===== src/rtl/counter_disp_pkg.sv =====
// Shared constants and the single-digit up/down step used by the counter chain.
package counter_disp_pkg;

  localparam logic [6:0] SEG_BLANK     = 7'b1111111;
  localparam logic [6:0] SEG_ZERO      = 7'b0000001;
  localparam logic [3:0] DIGIT_MAX_HEX = 4'hF;
  localparam logic [3:0] DIGIT_MAX_BCD = 4'h9;

  typedef struct packed {
    logic       carry;
    logic [3:0] val;
  } digit_step_t;

  // Out-of-range BCD digits wrap to 0 with carry going up, and clamp to 9 without borrow going down.
  function automatic digit_step_t digit_step(input logic [3:0] val, input logic up, input logic bcd);
    digit_step_t r;
    logic [3:0]  mx;
    mx      = bcd ? DIGIT_MAX_BCD : DIGIT_MAX_HEX;
    r.carry = 1'b0;
    r.val   = val;
    if (up) begin
      if (val >= mx) begin
        r.val   = '0;
        r.carry = 1'b1;
      end else begin
        r.val = val + 4'd1;
      end
    end else begin
      if (val == '0) begin
        r.val   = mx;
        r.carry = 1'b1;
      end else if (val > mx) begin
        r.val = mx;
      end else begin
        r.val = val - 4'd1;
      end
    end
    return r;
  endfunction

endpackage


===== src/rtl/multi_digit_counter_display_if.sv =====
// Control/data bundle between the board top and the counter/display block.
interface multi_digit_counter_display_if #(
  parameter int unsigned NUM_DIGITS = 4
);
  logic                    en;
  logic                    up;
  logic                    bcd_mode;
  logic                    load;
  logic [NUM_DIGITS*4-1:0] load_val;
  logic [NUM_DIGITS*4-1:0] count;
  logic                    tc;
  logic [NUM_DIGITS*7-1:0] HEX;

  modport master (
    output en, up, bcd_mode, load, load_val,
    input  count, tc, HEX
  );

  modport slave (
    input  en, up, bcd_mode, load, load_val,
    output count, tc, HEX
  );
endinterface


===== src/rtl/hex7seg.sv =====
// Nibble to active-low seven-segment glyph, bit 6 = segment a .. bit 0 = segment g.
module hex7seg (
  input  logic [3:0] i_num,
  output logic [6:0] o_seg
);
  always_comb begin
    o_seg = 7'b1111111;
    case (i_num)
      4'h0: o_seg = 7'b0000001;
      4'h1: o_seg = 7'b1001111;
      4'h2: o_seg = 7'b0010010;
      4'h3: o_seg = 7'b0000110;
      4'h4: o_seg = 7'b1001100;
      4'h5: o_seg = 7'b0100100;
      4'h6: o_seg = 7'b0100000;
      4'h7: o_seg = 7'b0001111;
      4'h8: o_seg = 7'b0000000;
      4'h9: o_seg = 7'b0000100;
      4'hA: o_seg = 7'b0001000;
      4'hB: o_seg = 7'b1100000;
      4'hC: o_seg = 7'b0110001;
      4'hD: o_seg = 7'b1000010;
      4'hE: o_seg = 7'b0110000;
      4'hF: o_seg = 7'b0111000;
      default: o_seg = 7'b1111111;
    endcase
  end
endmodule


===== src/rtl/multi_digit_counter_display.sv =====
// N-digit hex/BCD up/down counter with prescaler, wrap pulse and registered seven-segment outputs.
module multi_digit_counter_display
  import counter_disp_pkg::*;
#(
  parameter int unsigned NUM_DIGITS = 4,
  parameter int unsigned TICK_DIV   = 10000000,
  parameter bit          BLANK_LZ   = 1'b0
) (
  input logic                          CLOCK_50,
  input logic                          RESETN,
  multi_digit_counter_display_if.slave bus
);

  localparam int unsigned CW = NUM_DIGITS * 4;
  localparam int unsigned HW = NUM_DIGITS * 7;
  localparam int unsigned TW = $clog2(TICK_DIV);
  localparam logic [TW-1:0] TICK_LAST = TW'(TICK_DIV - 1);

  function automatic logic [HW-1:0] reset_hex();
    logic [HW-1:0] h;
    for (int unsigned k = 0; k < NUM_DIGITS; k++)
      h[7*k +: 7] = (BLANK_LZ && k != 0) ? SEG_BLANK : SEG_ZERO;
    return h;
  endfunction

  localparam logic [HW-1:0] RST_HEX = reset_hex();

  logic [TW-1:0]       r_tick_cnt;
  logic [CW-1:0]       r_count;
  logic                r_tc;
  logic [HW-1:0]       r_hex;
  logic                w_tick;
  logic [CW-1:0]       w_next;
  logic [NUM_DIGITS:0] w_carry;
  digit_step_t         w_step;
  logic [HW-1:0]       w_seg;
  logic [HW-1:0]       w_disp;
  logic                w_zero_run;

  assign w_tick = bus.en && (r_tick_cnt == TICK_LAST);

  // Ripple chain: a digit only steps when every lower digit carried/borrowed.
  always_comb begin
    w_next     = r_count;
    w_carry    = '0;
    w_carry[0] = 1'b1;
    w_step     = '0;
    for (int unsigned k = 0; k < NUM_DIGITS; k++) begin
      w_step = digit_step(r_count[4*k +: 4], bus.up, bus.bcd_mode);
      if (w_carry[k])
        w_next[4*k +: 4] = w_step.val;
      w_carry[k+1] = w_carry[k] & w_step.carry;
    end
  end

  for (genvar g = 0; g < NUM_DIGITS; g++) begin : g_digit
    hex7seg u_hex7seg (
      .i_num (r_count[4*g +: 4]),
      .o_seg (w_seg[7*g +: 7])
    );
  end

  // Scan from the top digit down; blanking stops at the first non-zero digit.
  always_comb begin
    w_disp     = w_seg;
    w_zero_run = 1'b1;
    for (int unsigned i = 0; i < NUM_DIGITS; i++) begin
      w_zero_run = w_zero_run && (r_count[4*(NUM_DIGITS-1-i) +: 4] == 4'h0);
      if (BLANK_LZ && (i != NUM_DIGITS - 1) && w_zero_run)
        w_disp[7*(NUM_DIGITS-1-i) +: 7] = SEG_BLANK;
    end
  end

  always_ff @(posedge CLOCK_50) begin
    if (!RESETN) begin
      r_tick_cnt <= '0;
      r_count    <= '0;
      r_tc       <= 1'b0;
      r_hex      <= RST_HEX;
    end else begin
      r_hex <= w_disp;
      if (bus.load) begin
        r_count    <= bus.load_val;
        r_tick_cnt <= '0;
        r_tc       <= 1'b0;
      end else if (w_tick) begin
        r_count    <= w_next;
        r_tick_cnt <= '0;
        r_tc       <= w_carry[NUM_DIGITS];
      end else begin
        r_tc <= 1'b0;
        if (bus.en)
          r_tick_cnt <= r_tick_cnt + TW'(1);
      end
    end
  end

  assign bus.count = r_count;
  assign bus.tc    = r_tc;
  assign bus.HEX   = r_hex;

endmodule


===== src/flat_wrapper.sv =====
// flat-port wrapper written by rule: the top's interface ports become plain ports
module multi_digit_counter_display_flat import counter_disp_pkg::*;
#(
  parameter int unsigned NUM_DIGITS = 4,
  parameter int unsigned TICK_DIV   = 10000000,
  parameter bit          BLANK_LZ   = 1'b0
)
  (CLOCK_50, RESETN, bus_en, bus_up, bus_bcd_mode, bus_load, bus_load_val, bus_count, bus_tc, bus_HEX);
  multi_digit_counter_display_if #(.NUM_DIGITS(NUM_DIGITS)) bus_i ();
  input logic CLOCK_50;
  input logic RESETN;
  input wire logic [$bits(bus_i.en)-1:0] bus_en;
  input wire logic [$bits(bus_i.up)-1:0] bus_up;
  input wire logic [$bits(bus_i.bcd_mode)-1:0] bus_bcd_mode;
  input wire logic [$bits(bus_i.load)-1:0] bus_load;
  input wire logic [$bits(bus_i.load_val)-1:0] bus_load_val;
  output wire logic [$bits(bus_i.count)-1:0] bus_count;
  output wire logic [$bits(bus_i.tc)-1:0] bus_tc;
  output wire logic [$bits(bus_i.HEX)-1:0] bus_HEX;
  assign bus_i.en = bus_en;
  assign bus_i.up = bus_up;
  assign bus_i.bcd_mode = bus_bcd_mode;
  assign bus_i.load = bus_load;
  assign bus_i.load_val = bus_load_val;
  assign bus_count = bus_i.count;
  assign bus_tc = bus_i.tc;
  assign bus_HEX = bus_i.HEX;
  multi_digit_counter_display #(.NUM_DIGITS(NUM_DIGITS), .TICK_DIV(TICK_DIV), .BLANK_LZ(BLANK_LZ)) u_core (.CLOCK_50(CLOCK_50), .RESETN(RESETN), .bus(bus_i));
endmodule

===== config.mk =====
export PLATFORM = asap7
export DESIGN_NAME = multi_digit_counter_display_flat
export DESIGN_NICKNAME = d
export VERILOG_FILES = /design/src/rtl/counter_disp_pkg.sv /design/src/rtl/multi_digit_counter_display_if.sv /design/src/rtl/hex7seg.sv /design/src/rtl/multi_digit_counter_display.sv /design/src/flat_wrapper.sv
export SDC_FILE = /design/constraint.sdc
export NUM_CORES = 1
export LEC_CHECK = 0
export ABC_AREA = 1
export BUFFER_PORTS_ARGS = -buffer_cell BUFx2_ASAP7_75t_R
export CELL_PAD_IN_SITES_DETAIL_PLACEMENT = 0
export CELL_PAD_IN_SITES_GLOBAL_PLACEMENT = 1
export CORE_MARGIN = 1
export CORE_UTILIZATION = 40
export CORNER = TC
export DETAILED_ROUTE_END_ITERATION = 8
export PLACE_DENSITY = 0.83
export SYNTH_ARGS = -nofsm -noshare
export SYNTH_HDL_FRONTEND = slang
export SYNTH_SLANG_ARGS = --single-unit

===== constraint.sdc =====
# times in ps, capacitances in fF
create_clock -name CLOCK_50 -period 320 [get_ports CLOCK_50]
set_input_delay 64 -clock CLOCK_50 [delete_from_list [all_inputs] [get_ports CLOCK_50]]
set_output_delay 64 -clock CLOCK_50 [all_outputs]
set_load 2 [all_outputs]

==> results.md, run 1 <==
- First-pass GRT wire length: between 2000 and 2500 µm
- PnR worst setup slack: 16.6 ps
- Yosys top cell by area: DFFHQNx1
- Xor/xnor share of the synthesized area: 0.0200
- Post-CTS Setup Bufs: 0
- Clock slew at reported path FFs: 24 ps
- Top cells by area, synth: DFFHQNx1, NOR2x1, AOI21x1
- Util after Layout: 0.469
- Synthesized net count: 660
- Worst-skew pair later-pin latency: 64 ps
- Outcome: finished, final reports clean
- Grt peak-use layer: M2
- CTS root buf: BUFx4
- Clock Path Buffers: 2
- Initial core utilization: 0.407
- Htree depth: 3
- PwrDens: 8280 nW/µm²
- M4 Resource Use GR: 0.0155
- Compound-Gate Fraction of Synth Area: 0.262
- Register area share after synthesis: 0.279
- Synth cell types: 36
- Fin. max-slew vios: 0
- Die area: 238 µm²
- Synth Flop Type: DFFHQNx1
- Ys async rst share: 0
- Highest clock rate: between 3 and 4 GHz
- Post-CTS Hold Fix Bufs: 0
- Setup CP Type: flop to output port
- Final estimated routing congestion in global placement: between 0.5 and 0.6
- Share of cells above drive strength 1: 0.300
- Fillers: 938
- HP Start: bus_load_val[7]
- Leakage: between 0.07 and 0.08 µW
- Global Route M2 Usage: 0.166
- Post-route DRC: 0
- Total wire length: 1430 µm
- Most frequent cells in the layout: INVx1, NOR2x1, DFFHQNx1
- Num ports: 67
- Largest family of logic cells by synthesized area: simple AND/OR/NAND/NOR gates
- Fin crit period: ~300 ps
- Register bit total from synthesis: 69
- Total power: 688 µW
- Final hold violation count: 0
- Clock skew: 3.58 ps
- CTS tree: built
- Commonest non-fill, non-tap cell in the layout: INVx1
- Gr ovfl total: 0
- Dpl hpwl: 1120 µm
- M3 GRT Util: 0.154
- Final cell count without fillers: 825
- Drt pass-1 iters: 3
- Worst r2r src: u_core.r_tick_cnt[19]
- RSZ-0062 raised after global routing: false
- Post-synth top area share: 0.279
- DRT iter0 DRCs: 135
- Vias per cell: 6.60
- Multi-input gate area: ~44 µm²
- Post-synthesis adder-cell area fraction: 0.00364
- Cells after synthesis: 638
- Pre-CTS WS: 7.33 ps
- Final period util: 0.948
- Reg2Reg Depth: 9
- Total CTS buffers: 9
- Area after DPL: 80.9 µm²
- Max_cap viols: 0
- Area of the mapped netlist: 72.2 µm²
- WHS Path Cells: 3
- Core Area: 177 µm²
- CP Launch Type: flop
- Required time worst endpoint: 256 ps
- # rows: a little under 50
- Total GRT Usage: 0.0746
- Diodes inserted: 0
- Crit. Startpoint: u_core.bus.count[10]
- Maximum VDD drop: ~2.9 mV
- Simple-gate share of the synthesized area: 0.326
- Die Y-Extent: 15.4 µm
- Routed length per instance: 1.73 µm
- Placed cell count: 809
- Vias: 5441
- Relative slew slack: 0.635
- Crit end category: output port
- Largest net degree at the start of global routing: 19
- Post-Layout Inst Area: just over 80 µm²
- Total number of yosys warnings: 1
- I/O Buffers: 66
- Storage cell area: 20.1 µm²
- Vias in the first global route: 5276
- Critical path arrival: 239 ps
- Routed Antenna Nets: 0
- Synthesized area per cell: 0.113 µm²
- Min-Delay Path Class: input pin to flop
- Actual slew at the worst max-slew pin: 117 ps
- Crit Path Max Fanout: 11
- Number of clock sinks: 69
- Layout area overhead: 15.2%
- Die Width: 15.4 µm
- Final nets: approximately 740
- Setup violations, final: 0
## cells in the mapped netlist, types with 2 or more instances
master / instances
OR3x1: 18
AOI21x1: 48
BUFx3: 2
AND5x1: 2
DFFHQNx1: 69
AND2x2: 29
NOR2x1: 71
OA211x2: 11
OAI22x1: 2
NOR2x2: 2
AND4x1: 4
AO32x1: 3
XOR2x2: 7
NOR3x1: 5
NAND2x2: 3
XNOR2x2: 2
AOI211x1: 5
OR4x1: 5
AO21x1: 30
BUFx2: 33
NAND3x1: 8
INVx1: 108
OR2x2: 2
MAJx2: 2
AND3x1: 21
OA21x2: 21
OAI21x1: 47
NAND2x1: 63
AND3x4: 8
## flip-flops by register name, indices dropped and copies added, names as in the netlist
name and count:
u_core.bus.HEX 28, u_core.r_tick_cnt 24, u_core.bus.count 16, u_core.bus.tc 1
## power by group
| part | switching [µW] | internal, µW | leakage [µW] | total (µW) |
|---|---|---|---|---|
| clock | 100 | 118 | 0.00282 | 218 |
| sequential | 9.56 | 271 | 0.0154 | 280 |
| combinational | 110 | 79.9 | 0.0542 | 190 |
| total | 220 | 468 | 0.0724 | 688 |
## cell families (layout without fill, tap and decap cells)
group,after synthesis,in the layout
buf+inv,147,236
fa+ha+maj,2,2
xor+xnor,9,9
simple gates,242,242
flops,69,69
compound gates,169,169
## per-stage QoR
stage	setup TNS, ps	hold WS, ps
CTS	0	20.7
floorplan	-19.2	54.5
global placement	0	56.8
finish	0	24.8
detailed placement	0	57.8
global route	0	21.4
## routing by layer
layer,wire [µm],vias to the layer above
M7,0,-
M6,0,0
M5,47,0
M4,98,49
M3,726,216
M2,556,2954
M1,-,2222
## cell type report
cell class,count,area share
inverter,111,0.0602
multi-input combinational,422,0.532
clock inverter,3,0.00298
tap,98,0.0344
sequential,69,0.242
clock buffer,13,0.0226
timing repair buffer,109,0.105
## worst paths after layout
| kind | end | slack [ps] |
|---|---|---|
| setup reg to reg | u_core.r_tick_cnt[17] | 20 |
| hold reg to reg | u_core.r_tick_cnt[16] | 57 |
| hold / removal | u_core.bus.count[7] | 25 |
| setup / recovery | bus_count[10] | 17 |
## critical path: stages, from the launching register on
cell and delay (ps):
DFFHQNx1 76, INVx1 60, BUFx2 39
## timing repair
| item | 4_1_cts | 5_1_grt |
|---|---|---|
| endpoints found under the hold margin | 0 | 0 |
| setup endpoints to repair | 0 | 2 |
| gates resized for setup | 0 | 2 |
No activity file was read; power rests on OpenSTA's default activity.
==> run 2, diff against run 1 <==
--- a/config.mk
+++ b/config.mk
@@ -14,6 +14,7 @@
 export CORNER = TC
 export DETAILED_ROUTE_END_ITERATION = 8
 export PLACE_DENSITY = 0.83
+export REMOVE_ABC_BUFFERS = 1
 export SYNTH_ARGS = -nofsm -noshare
 export SYNTH_HDL_FRONTEND = slang
 export SYNTH_SLANG_ARGS = --single-unit
==> run 2 against run 1 <==
Effect of this change: sequential power about the same; critical path depth increased by 9; total power decreased by 6.9%; sequential share of layout area increased by 0.17 points; cell area decreased by 0.79%; largest power group unchanged; final cell count unchanged; die area unchanged; clock power decreased by 21%; first-iteration DRC count decreased by 10%; register-to-register slack got worse by 6 ps.
==> results.md, run 2 (synthesis results as in run 1) <==
- Outcome: finished, final reports clean
- Setup CP Type: flop to flop
- Post-route DRC: 0 (unchanged)
- Worst-skew pair later-pin latency: 63 ps (about the same)
- Maximum VDD drop: 2.22 mV (-23%)
- R2R Setup Slk: 14 ps (-6 ps)
- Die Width: 15.4 µm (unchanged)
- Commonest non-fill, non-tap cell in the layout: INVx1
- Critical path arrival: 359 ps (+119 ps)
- Required time worst endpoint: 372 ps (+116 ps)
- Final hold violation count: 0 (unchanged)
- Relative slew slack: 0.664 (+0.0297)
- Fin crit period: 306 ps (+2.93 ps)
- Vias per cell: 6.47 (-1.9%)
- Clock Path Buffers: 2 (unchanged)
- Switch share: 0.329 (+0.0102)
- Crit Path Max Fanout: 5 (-6)
- DRT iter0 DRCs: 121 (-10%)
- Vias: 5338 (-1.9%)
- Crit end category: flop
- Clock share of power: 0.269 (-0.048)
- Vias in the first global route: 5121 (-2.9%)
- Routed Antenna Nets: 0 (unchanged)
- M3 wire length: 702 µm (-3.3%)
- Gr ovfl total: 0 (unchanged)
- Post-Layout Inst Area: 82.5 µm² (-0.79%)
- Num ports: 67 (unchanged)
- Die area: 238 µm² (unchanged)
- Wire length on M2: 548 µm (-1.4%)
- Total wire length: 1400 µm (-2.0%)
- First-pass GRT wire length: 2320 µm (-3.0%)
- Min-Delay Path Class: input pin to flop
- Number of clock sinks: 69 (unchanged)
- Comb pwr share: 0.294 (+0.018)
- Fin. max-slew vios: 0 (unchanged)
- Dpl hpwl: 1110 µm (-0.74%)
- Setup_tns: 0 ps (unchanged)
- Htree depth: 3 (unchanged)
- Total power: 640 µW (-6.9%)
- Final period util: 0.957 (+0.00916)
- Clock skew: 4.26 ps (+0.675 ps)
- Leakage: 0.0714 µW (-1.4%)
- CP Launch Type: flop
- Total CTS buffers: 9 (unchanged)
- PwrDens: 7760 nW/µm² (-6.2%)
- # rows: 49 (unchanged)
- Clock slew at reported path FFs: 23 ps (-2 ps)
- Drt pass-1 iters: 4 (+1)
- CTS root buf: BUFx4
- Setup violations, final: 0 (unchanged)
- Initial core utilization: 0.407 (unchanged)
- Most frequent cells in the layout: INVx1, NOR2x1, DFFHQNx1
- Highest clock rate: 3.26 GHz (-0.96%)
- Util after Layout: 0.466 (-0.00370)
- Final estimated routing congestion in global placement: 0.574 (+2.7%)
- I/O Buffers: 66 (unchanged)
- RSZ-0062 raised after global routing: false
- Area after DPL: 80.7 µm² (-0.29%)
- Final nets: 744 (unchanged)
- Max_cap viols: 0 (unchanged)
- CTS tree: built
- Routed length per instance: 1.70 µm (-2.0%)
- Max reg flops: 28 (unchanged)
- Die Y-Extent: 15.4 µm (unchanged)
- Flop pwr share: 0.437 (+0.029)
- Pint: 429 µW (-8.3%)
- Share of cells above drive strength 1: 0.297 (-0.00275)
- Routed length on M4: 107 µm (+9.2%)
- Diodes inserted: 0 (unchanged)
- Layout area overhead: 14.3%
- Largest net degree at the start of global routing: 22 (+3)
- Total GRT Usage: 0.0730 (-0.00160)
- Actual slew at the worst max-slew pin: 107 ps (-9.51 ps)
- Core Area: 177 µm² (unchanged)
- Sw power: 211 µW (-4.0%)
[run 2: worst max-delay path, cell delays in order, from the launching register on]
cell and delay [ps]:
DFFHQNx1 66, INVx3 14, NAND2x2 19, NOR2x2 20, NAND2x2 20, BUFx3 27, NOR3x1 22, NAND3x1 23
INVx1 19, NAND2x1 21, AND2x2 24, AND2x2 19
[run 2: per-stage QoR]
stage               instances  hold slack (ps)  worst slack, ps
floorplan                 602             54.5            -31.7
global placement          807             56.9             5.33
detailed placement        807             59.5             2.52
CTS                       823             22.8             12.6
global route              825             20.7             2.46
finish                    825             26.0             13.7
[run 2: layout make-up]
class,count,area [µm²]
fillers,903,94.7
multi-input cells,422,44.2
flip-flops and latches,69,20.1
repair buffers,109,8.69
inverters,111,5.00
well taps,98,2.86
clock buffers,13,1.39
clock inverters,3,0.219
[run 2: worst paths after layout]
kind	end	depth (start not counted)	from
worst min-delay path	u_core.bus.count[7]	3	bus_load_val[7]
worst max-delay path	u_core.r_tick_cnt[17]	11	u_core.r_tick_cnt[0]
worst max register to register	u_core.r_tick_cnt[17]	11	u_core.r_tick_cnt[0]
worst min register to register	u_core.r_tick_cnt[16]	1	u_core.r_tick_cnt[16]
[run 2: per-layer routing]
metal,track usage,vias up,part of all wire
M7,0,-,0
M6,0,0,0
M5,0.0227,0,0.029
M4,0.0174,49,0.076
M3,0.152,240,0.50
M2,0.161,2827,0.39
M1,-,2222,-
[run 2: repair_timing]
| item | CTS | global route |
|---|---|---|
| hold buffers | 0 | 0 |
| setup buffers | 0 | 2 |
| endpoints found under the setup margin | 0 | 1 |
| gates resized for setup | 0 | 0 |
[run 2: power by group through the flow]
stage	Sequential, µW	Clock [µW]	Combinational, µW
after global placement	291	0	186
after CTS	280	175	188
after floorplan	294	0	135
final	280	172	188
after detailed placement	291	0	187
after global routing	281	184	198
==> run 3, diff against run 2 <==
--- a/config.mk
+++ b/config.mk
@@ -13,7 +13,7 @@
 export CORE_UTILIZATION = 40
 export CORNER = TC
 export DETAILED_ROUTE_END_ITERATION = 8
-export PLACE_DENSITY = 0.83
+export PLACE_DENSITY = 0.81
 export REMOVE_ABC_BUFFERS = 1
 export SYNTH_ARGS = -nofsm -noshare
 export SYNTH_HDL_FRONTEND = slang
==> constraint.sdc (replaced) <==
# times in ps, capacitances in fF
create_clock -name CLOCK_50 -period 340 [get_ports CLOCK_50]
set_input_delay 68 -clock CLOCK_50 [delete_from_list [all_inputs] [get_ports CLOCK_50]]
set_output_delay 68 -clock CLOCK_50 [all_outputs]
set_load 2 [all_outputs]
==> run 3 against run 2 <==
Effect of this change: cell area down 1.1%; register-to-register slack better by 7 ps; routed wire length down 0.21%; first-iteration DRC count up 6.6%; non-clock buffer count down 11; sequential cell count unchanged; count of clock-buffer cells in the layout up 1; clock power about the same; setup slack better by 7.5 ps.
==> results.md, run 3 (synthesis results as in run 1) <==
- Maximum VDD drop: 2.60 mV (+17%)
- Total GRT Usage: 0.0734 (+0.000405)
- Initial core utilization: 0.407 (unchanged)
- Die area: 238 µm² (unchanged)
- Final nets: 733 (-1.5%)
- Crit Path Max Fanout: 6 (+1)
- PwrDens: 7510 nW/µm² (-3.3%)
- Worst-skew pair later-pin latency: 64 ps (about the same)
- Post-CTS Hold Fix Bufs: 0 (unchanged)
- CTS tree: built
- Die Y-Extent: 15.4 µm (unchanged)
- Diodes inserted: 0 (unchanged)
- Final estimated routing congestion in global placement: 0.568 (-0.94%)
- Htree depth: 3 (unchanged)
- Crit end category: flop
- Commonest non-fill, non-tap cell in the layout: INVx1
- Actual slew at the worst max-slew pin: 162 ps (+54.4 ps)
- Post-route DRC: 0 (unchanged)
- Die Width: 15.4 µm (unchanged)
- DRT iter0 DRCs: 129 (+6.6%)
- Share of cells above drive strength 1: 0.284 (-0.0128)
- Vias in the first global route: 4974 (-2.9%)
- Post-CTS Setup Bufs: 0 (unchanged)
- Num ports: 67 (unchanged)
- Fin. max-slew vios: 0 (unchanged)
- Final hold violation count: 0 (unchanged)
- Total wire length: 1400 µm (-0.21%)
- CP Launch Type: flop
- Min-Delay Path Class: input pin to flop
- Most frequent cells in the layout: INVx1, NOR2x1, DFFHQNx1
- Pre-CTS WS: 7.04 ps (+4.52 ps)
- I/O Buffers: 66 (unchanged)
- Largest net degree at the start of global routing: 22 (unchanged)
- Routed length per instance: 1.72 µm (+1.4%)
- First-pass GRT wire length: 2320 µm (+0.13%)
- Dpl hpwl: 1090 µm (-1.2%)
- Max_cap viols: 0 (unchanged)
- Number of clock sinks: 69 (unchanged)
- Setup CP Type: flop to flop
- Core Area: 177 µm² (unchanged)
- Drt pass-1 iters: 3 (-1)
- WHS Path Cells: 3 (unchanged)
- Critical path arrival: 368 ps (+9 ps)
- Routed Antenna Nets: 0 (unchanged)
- Total power: 613 µW (-4.4%)
- Fin crit period: 319 ps (+12.5 ps)
- Multi-input gate area: 44.2 µm² (unchanged)
- Setup violations, final: 0 (unchanged)
- Final period util: 0.938 (-0.0194)
- Clock slew at reported path FFs: 24 ps (about the same)
- Fillers: 916 (+1.4%)
- Vias per cell: 6.53 (+0.90%)
- Clock skew: 5.01 ps (+0.751 ps)
- Reg2Reg Depth: 9 (-2)
- Post-cts sizing count: 0 (unchanged)
- Outcome: finished, final reports clean
- Required time worst endpoint: 389 ps (+17 ps)
- # rows: 49 (unchanged)
- Relative slew slack: 0.495 (-0.170)
- Clock Path Buffers: 2 (unchanged)
- CTS root buf: BUFx4
- PnR worst setup slack: 21.1 ps (+7.46 ps)
- Storage cell area: 20.1 µm² (unchanged)
- RSZ-0062 raised after global routing: false
- Gr ovfl total: 0 (unchanged)
- Max reg flops: 28 (unchanged)
- Vias: 5301 (-0.69%)
- Layout area overhead: 13.1%
- Highest clock rate: 3.14 GHz (-3.9%)
- Leakage: 0.0696 µW (-2.5%)
- Total CTS buffers: 9 (unchanged)
## run 3: area by class of cell
cell class	count	share of cell area
multi-input combinational	422	0.542
sequential	69	0.247
tap	98	0.0350
inverter	111	0.0613
clock buffer	14	0.0206
timing repair buffer	98	0.0947
## run 3: power by group
group          total (µW)  switching, µW  internal [µW]
sequential            265           9.76            255
clock                 173           83.0           90.0
combinational         175            101           73.3
total                 613            194            418
## run 3: per-layer routing
layer	part of all wire	GRT usage	vias to the layer above	wire (µm)
M7	0	0	-	0
M6	0	0	0	0
M5	0.027	0.0205	0	38
M4	0.075	0.0207	42	105
M3	0.50	0.148	229	692
M2	0.40	0.167	2832	560
M1	-	-	2198	-
## run 3: final timing paths
kind,from,endpoint,slack (ps)
worst max register to register,u_core.bus.count[0],u_core.bus.count[6],21
worst min-delay path,bus_load_val[7],u_core.bus.count[7],32
worst max-delay path,u_core.bus.count[0],u_core.bus.count[6],21
worst min register to register,u_core.r_tick_cnt[16],u_core.r_tick_cnt[16],59
## run 3: stage by stage
stage	hold slack (ps)	cell area (µm²)	TNS (ps)	instances	util
2_1_floorplan	54.5	69.3	-23.3	602	-
3_3_place_gp	56.9	79.9	0	798	0.451
4_1_cts	29.0	81.6	0	812	0.461
6_report	32.1	81.6	0	812	0.461
5_1_grt	26.1	81.6	0	812	0.461
3_5_place_dp	59.2	79.9	0	798	0.451
## run 3: worst max-delay path, stage by stage (launching register included)
cell and delay (ps):
DFFHQNx1 78, NAND2x1 39, NOR2x1 30, NAND2x1 29, NOR2x1 17, AOI21x1 24
OAI21x1 28, INVx1 28, NAND2x1 15, AOI21x1 12
